===== config.mk =====
export PLATFORM = ihp-sg13g2
export DESIGN_NAME = spi_xfer_ctrl
export DESIGN_NICKNAME = d
export VERILOG_FILES = /design/src/rtl/spi_xfer_ctrl.sv
export SDC_FILE = /design/constraint.sdc
export NUM_CORES = 1
export LEC_CHECK = 0
export BUFFER_PORTS_ARGS = -buffer_cell sg13g2_buf_2
export CORE_MARGIN = 35
export CORE_UTILIZATION = 50
export CTS_CLUSTER_SIZE = 4
export DETAILED_ROUTE_END_ITERATION = 10
export PLACE_DENSITY = 0.72
export SYNTH_ARGS = -nofsm -noshare
export SYNTH_HDL_FRONTEND = slang
export SYNTH_SLANG_ARGS = --single-unit
export TNS_END_PERCENT = 50

===== constraint.sdc =====
create_clock -name clk -period 1.7 [get_ports clk]
set_input_delay 0.085 -clock clk [delete_from_list [all_inputs] [get_ports clk]]
set_output_delay 0.085 -clock clk [all_outputs]
set_load 0.02 [all_outputs]

===== src/rtl/spi_xfer_ctrl.sv =====
// rtl/spi_xfer_ctrl.sv - byte transfer controller between TX/RX FIFOs and an SPI master req/ack handshake
module spi_xfer_ctrl #(
    parameter int DEPTH = 4
) (
    input  logic                     clk,
    input  logic                     resetn,
    input  logic                     wr_en,
    input  logic [7:0]               wr_data,
    input  logic                     rd_en,
    output logic [7:0]               rd_data,
    input  logic                     flush,
    input  logic                     clr_err,
    output logic                     tx_full,
    output logic                     tx_empty,
    output logic                     rx_full,
    output logic                     rx_empty,
    output logic [$clog2(DEPTH):0]   tx_cnt,
    output logic [$clog2(DEPTH):0]   rx_cnt,
    output logic                     tx_ovf,
    output logic                     rx_udf,
    output logic                     busy,
    output logic [7:0]               m_tx_data,
    output logic                     m_tx_req,
    input  logic                     m_tx_req_ack,
    input  logic [7:0]               m_rx_data
);

    localparam int PW = $clog2(DEPTH);
    localparam int CW = PW + 1;
    localparam logic [CW-1:0] FULL_CNT = CW'(DEPTH);

    typedef enum logic [1:0] {IDLE_s, REQ_s, REL_s} state_t;

    state_t          state, state_n;
    logic            req_n;
    logic            start;
    logic            ack_edge;
    logic [7:0]      tx_hold;
    logic            discard;

    logic [7:0]      tx_mem [DEPTH];
    logic [7:0]      rx_mem [DEPTH];
    logic [PW-1:0]   tx_wptr, tx_rptr, rx_wptr, rx_rptr;

    logic            tx_push, tx_pop, rx_push, rx_pop;

    assign tx_full   = (tx_cnt == FULL_CNT);
    assign tx_empty  = (tx_cnt == '0);
    assign rx_full   = (rx_cnt == FULL_CNT);
    assign rx_empty  = (rx_cnt == '0);
    assign rd_data   = rx_mem[rx_rptr];
    assign m_tx_data = tx_hold;
    assign busy      = (state != IDLE_s);

    // A write into a full FIFO is dropped even if the FSM pops that same cycle
    assign tx_push = wr_en && !tx_full && !flush;
    assign tx_pop  = start;
    assign rx_push = ack_edge && !flush && !discard;
    assign rx_pop  = rd_en && !rx_empty && !flush;

    always_comb begin
        state_n  = state;
        req_n    = m_tx_req;
        start    = 1'b0;
        ack_edge = 1'b0;
        case (state)
            IDLE_s: begin
                // Holding off on a full RX FIFO guarantees the returned byte always has a slot
                if (!tx_empty && !m_tx_req_ack && !rx_full && !flush) begin
                    start   = 1'b1;
                    req_n   = 1'b1;
                    state_n = REQ_s;
                end
            end
            REQ_s: begin
                if (m_tx_req_ack) begin
                    ack_edge = 1'b1;
                    req_n    = 1'b0;
                    state_n  = REL_s;
                end
            end
            REL_s: begin
                if (!m_tx_req_ack) begin
                    state_n = IDLE_s;
                end
            end
            default: state_n = IDLE_s;
        endcase
    end

    always_ff @(posedge clk or negedge resetn) begin
        if (!resetn) begin
            state    <= IDLE_s;
            m_tx_req <= 1'b0;
            tx_hold  <= 8'h00;
            discard  <= 1'b0;
            tx_wptr  <= '0;
            tx_rptr  <= '0;
            tx_cnt   <= '0;
            rx_wptr  <= '0;
            rx_rptr  <= '0;
            rx_cnt   <= '0;
            tx_ovf   <= 1'b0;
            rx_udf   <= 1'b0;
        end else begin
            state    <= state_n;
            m_tx_req <= req_n;
            if (start) begin
                tx_hold <= tx_mem[tx_rptr];
            end
            // A flush during REQ_s lets the handshake finish but drops its returned byte
            if (ack_edge) begin
                discard <= 1'b0;
            end else if (flush && state == REQ_s) begin
                discard <= 1'b1;
            end
            if (flush) begin
                tx_wptr <= '0;
                tx_rptr <= '0;
                tx_cnt  <= '0;
                rx_wptr <= '0;
                rx_rptr <= '0;
                rx_cnt  <= '0;
            end else begin
                if (tx_push) tx_wptr <= tx_wptr + 1'b1;
                if (tx_pop)  tx_rptr <= tx_rptr + 1'b1;
                if (rx_push) rx_wptr <= rx_wptr + 1'b1;
                if (rx_pop)  rx_rptr <= rx_rptr + 1'b1;
                tx_cnt <= tx_cnt + CW'(tx_push) - CW'(tx_pop);
                rx_cnt <= rx_cnt + CW'(rx_push) - CW'(rx_pop);
            end
            tx_ovf <= (tx_ovf && !clr_err) || (wr_en && tx_full);
            rx_udf <= (rx_udf && !clr_err) || (rd_en && rx_empty);
        end
    end

    always_ff @(posedge clk) begin
        if (tx_push) tx_mem[tx_wptr] <= wr_data;
        if (rx_push) rx_mem[rx_wptr] <= m_rx_data;
    end

endmodule


==> flow_summary.toml, run 1 <==
[floorplanning]
num_tap_cells = 0
die_x_um = 194
initial_core_util_pct = 52.8
die_area_um2 = 37500
floorplan.rows = 31
io-pin-count = 53
core_area_um2 = 14500
die_y_um = 194

[timing]
slew_violations = 0
final.period_utilization_pct = 80.4
finalHoldViolCount = 0
final.setup_skew_ps = 4.89
final.setup.tns_ps = 0
slew_headroom_pct = 87.9
whs_ps = 74.3
tightest_slew_ps = 304
rsz0062_at_grt = "false"
period_needed_ps = 1370
setup_viol = 0
fmax_ghz = 0.731
drv_fanout = 1

[finish]
nFillCells = 661
syn2layout_area_growth_pct = 23.3
diodes = 0
layout.nets = 491
design_area_um2 = 9400
multi_input_comb_area_um2 = 2930
post-route-util_pct = 65.1
drive_gt1_share_pct = 16.8
regArea_um2 = 4510

[run_status]
violations = "fanout limit"
status = "complete, but fails checks"

[drt]
drcViolationCount = 0
dr.pass1.iters = 4
drtIter0Drc = 104
wl_per_cell_um = 27.3
postRouteAntennaNets = 0
routed_wl_um = 12800
via_per_inst = 5.71
via_count = 2685

[power]
cellLeakagePower_nw = 379
power_frac_clock_pct = 21.3
p_int_mw = 4.75
ir_drop_mv = 9.07
p_per_area_nw_per_um2 = 619
seqPwrFrac_pct = 63.4
comb_power_share_pct = 15.3
sw_frac_of_total_pct = 18.3
p_switching_mw = 1.07
power_mw = 5.82

[logic_synthesis]
ys_seq_area_share_pct = 59.1
ys_ff_latch = 92
yosys-top-cells-count = "dfrbpq_1, mux2_1, mux4_1"
netlist_instances = 298
postSynthAreaPerCell_um2 = 25.6
yosysTopAreaCell = "dfrbpq_1"
yosysTopAreaCellShare_pct = 59.1
synth_warnings = 1
synth_area_leaders = "dfrbpq_1, mux2_1, mux4_1, nor4_2, a21o_1"
yosysMostFrequentCell = "dfrbpq_1"
synth-main-ff-cell = "dfrbpq_1"
netlist_area_um2 = 7630
synth_cell_types = 30

[clock_network]
clock_path_buffers = 2
cts_root_buffer = "buf_4"
h-tree-depth = 4
cts_setup_buffers = 0
clk_latency_ps = 330
clock_sinks = 92
clk_pin_slew_ps = 40
tritoncts = "done"
post_cts_resized = 0
numCtsBuffers = 17

[global_route]
grt_usage_pct = 4.75
grt_pass1_vias = 2947
grt_pass1_wl_um = 19900
overflow = 0
grt_max_degree = 17
antenna_found_initial = 0

[worst_setup_path]
cp_data_arrival_time_ps = 1590
crit_type = "reg -> reg"
start_kind = "flop"
cp.required_ps = 1920
worst_setup_path_end_kind = "flop"
path_max_fanout = 8

[job]
maxCapViolCount = 0

[place]
dpl.hpwl_um = 9920
portBuffers = 52
gp_congestion = 0.502
post_dp_cell_area_um2 = 8650

[min_path]
hold_class = "in -> reg"
-- layout make-up --
type                       count  area share (%)
clock buffer                  17            4.17
clock inverter                 4           0.232
inverter                      13           0.752
multi-input combinational    180            31.2
sequential                    92            47.9
tie                           64            4.94
timing repair buffer         100            10.8
-- power by group through the flow --
stage | Combinational [mW] | Sequential, mW | Clock, mW
floorplan | 0.535 | 3.73 | 0
global placement | 0.863 | 3.71 | 0
detailed placement | 0.874 | 3.73 | 0
CTS | 0.913 | 3.70 | 1.27
global route | 0.978 | 3.72 | 1.35
finish | 0.891 | 3.69 | 1.24
-- state kept, by name (all words and copies together), names as in the netlist --
signal,count
rx_cnt,3
tx_rptr,2
rx_wptr,2
tx_wptr,2
m_tx_req,1
m_tx_data,8
rx_mem,32
tx_mem,32
state,2
tx_ovf,1
rx_rptr,2
rx_udf,1
discard,1
tx_cnt,3
-- metrics by stage --
stage / cells / setup slack, ps
floorplan: 361 / 400
detailed placement: 428 / 337
finish: 470 / 333
CTS: 470 / 311
global route: 470 / 233
global placement: 428 / 403
-- cells in the final DEF, fill, tap and decap left out, types with 4 or more instances in the layout --
cell type / count
nor2_1: 14
xnor2_1: 7
mux2_1: 73
nand3b_1: 4
buf_8: 16
tiehi: 64
mux4_1: 16
a21oi_1: 12
nor4_2: 6
buf_1: 25
nand2_1: 4
inv_1: 17
dfrbpq_1: 92
buf_2: 54
dlygate4sd3_1: 21
nor3_1: 4
a21o_1: 9
o21ai_1: 6
-- timing repair --
| action | CTS | global route |
|---|---|---|
| hold buffers | 21 | 0 |
| endpoints found under the setup margin | 0 | 0 |
| endpoints found under the hold margin | 69 | 0 |
-- worst max-delay path, cell delays in order (launching register included) --
cell,delay (ps)
dfrbpq_1,230
or2_1,180
o21ai_1,270
or4_1,350
mux2_1,220
-- final timing paths --
kind | start | end | slack [ps] | cells after the start
max in group asynchronous | resetn | tx_rptr[0] | 940 | 4
hold reg to reg | rx_mem[2][4] | rx_mem[2][4] | 320 | 1
setup / recovery | tx_cnt[1] | tx_mem[2][1] | 330 | 4
hold / removal | wr_en | tx_cnt[2] | 70 | 5
setup reg to reg | tx_cnt[1] | tx_mem[2][1] | 330 | 4
min in group asynchronous | resetn | tx_cnt[2] | 300 | 2
-- per-layer routing --
| metal | part of all wire [%] | track usage [%] | wire (µm) | up-vias |
|---|---|---|---|---|
| Metal1 | - | - | - | 1457 |
| Metal2 | 58 | 12.5 | 7450 | 1197 |
| Metal3 | 41 | 7.12 | 5260 | 31 |
| Metal4 | 0.93 | 0 | 119 | 0 |
| Metal5 | 0 | 0 | 0 | - |
-- logic make-up (layout without fill, tap and decap cells) --
| logic type | count (synthesis) | in the layout | synth area share, % |
|---|---|---|---|
| DFF | 92 | 92 | 59.1 |
| xor gates and xnor gates | 8 | 8 | 1.52 |
| AOI/OAI and AO/OA | 31 | 31 | 4.26 |
| buffers and inverters | 25 | 134 | 2.38 |
| muxes | 89 | 89 | 25.4 |
| and+or+nand+nor | 52 | 52 | 7.32 |
| other | 1 | 64 | 0.0951 |
(Power assumes the default switching activity.)
==> run 2: changes to the inputs <==
- PLACE_DENSITY: 0.72 -> 0.75
- clock period: 1.7 -> 1.1 ns (I/O delays scaled with it)
==> run 2 against run 1 <==
  * The run still ends with fanout limit unresolved
  * Register-to-register slack got worse by 300 ps
  * Power up 58%
  * Fmax grew 28%
  * Global-route usage up 0.15 points
==> flow_summary.toml, run 2 (synthesized netlist as in run 1, its figures left out) <==
[floorplanning]
die_area_um2 = 37500
die_y_um = 194
initial_core_util_pct = 52.8
core_area_um2 = 14500
die_x_um = 194
io-pin-count = 53
floorplan.rows = 31
num_tap_cells = 0

[clock_network]
clk_latency_ps = 340
clock_path_buffers = 2
clk_pin_slew_ps = 40
numCtsBuffers = 17
clock_sinks = 92
h-tree-depth = 4
tritoncts = "done"
cts_root_buffer = "buf_4"

[timing]
drv_fanout = 1
whs_ps = 32.0
period_needed_ps = 1070
final.setup_skew_ps = 10.1
setup_viol = 0
final.period_utilization_pct = 97.3
slew_violations = 0
fmax_ghz = 0.934
rsz0062_at_grt = "true"
finalHoldViolCount = 0
slew_headroom_pct = 90.6
tightest_slew_ps = 235

[global_route]
antenna_found_initial = 0
grt_pass1_wl_um = 20500
grt_usage_pct = 4.90
grt_pass1_vias = 2963
grt_max_degree = 17
overflow = 0

[power]
ir_drop_mv = 11.3
cellLeakagePower_nw = 361
power_mw = 9.22
p_per_area_nw_per_um2 = 937

[drt]
routed_wl_um = 13300
drtIter0Drc = 159
via_per_inst = 5.45
drcViolationCount = 0
wl_per_cell_um = 26.5
dr.pass1.iters = 4
postRouteAntennaNets = 0
via_count = 2726

[place]
gp_congestion = 0.506
portBuffers = 52
post_dp_cell_area_um2 = 8910
dpl.hpwl_um = 10100

[run_status]
violations = "fanout limit"
status = "complete, but fails checks"

[worst_setup_path]
start_kind = "flop"
cp.buffers_inverters = 2
crit_type = "reg -> reg"
cp_slowest_cell = "or4_1"
cpLargestDelayFamily = "buffers and inverters"
path_max_fanout = 5
worst_setup_path_end_kind = "flop"
path_cells = "or4_1, a221oi_1, buf_4, buf_4, mux2_1"
cp.required_ps = 1320
cp_data_arrival_time_ps = 1290
path_common_cell = "buf_4"
critPathMaxStageDelay_ps = 230

[finish]
nFillCells = 639
syn2layout_area_growth_pct = 29.0
post-route-util_pct = 68.1
layout.nets = 510
layout_common_cells = "dfrbpq_1, mux2_1, tiehi"
final_common_cell = "dfrbpq_1"
diodes = 0
design_area_um2 = 9840
drive_gt1_share_pct = 20.8

[min_path]
hold_class = "in -> reg"

[job]
maxCapViolCount = 0
## run 2: cell types whose count changed in the layout (fill, tap and decap cells not counted), sizes merged
cell and change:
buf +31, dlygate4sd3 -1
## run 2: power breakdown
part / total [mW] / internal [mW] / switching, mW
combinational: 1.44 / 0.827 / 0.617
clock: 2.06 / 1.22 / 0.843
sequential: 5.72 / 5.46 / 0.261
total: 9.22 / 7.50 / 1.72
## run 2: final timing paths
| path | from | to | slack, ps | cells past startpoint |
|---|---|---|---|---|
| max | state[0] | m_tx_data[0] | 30 | 5 |
| min | flush | tx_cnt[0] | 30 | 3 |
| max reg2reg | state[0] | m_tx_data[0] | 30 | 5 |
| min reg2reg | tx_mem[2][4] | tx_mem[2][4] | 320 | 1 |
| max in group asynchronous | resetn | tx_rptr[0] | 450 | 3 |
| min in group asynchronous | resetn | tx_cnt[2] | 340 | 2 |
## run 2: tightest hold or removal path: cells and delay by family
| family | cells | cell delay, ps |
|---|---|---|
| buf+inv | 2 | 220 |
| compound gates | 1 | 50 |
## run 2: routing by layer
metal | wire length [µm] | GRT usage (%) | vias up
Metal1 | - | - | 1515
Metal2 | 7860 | 13.0 | 1192
Metal5 | 0 | 0 | -
Metal3 | 5310 | 7.22 | 19
Metal4 | 80 | 0 | 0
## run 2: timing repair
item	CTS	global route
hold endpoints to repair	75	0
setup endpoints to repair	10	38
hold buffers	20	0
setup buffers	0	7
pin swaps	0	4
gates resized for setup	5	8
## run 2: through the flow
stage                     worst slack [ps]  std cells  TNS (ps)
after floorplan                       -176        361     -5050
after global placement                54.6        442         0
after detailed placement              9.94        442         0
after CTS                             8.85        494         0
after global routing                 -32.3        500      -222
final                                 29.4        500         0
## run 2: layout make-up
class	count	area (µm²)	share of cell area [%]
Clock buffer	28	472	4.79
Clock inverter	4	21.8	0.221
Inverter	13	70.8	0.719
Multi-Input combinational cell	180	2960	30.1
Sequential cell	92	4510	45.8
Tie cell	64	464	4.72
Timing Repair Buffer	119	1340	13.6
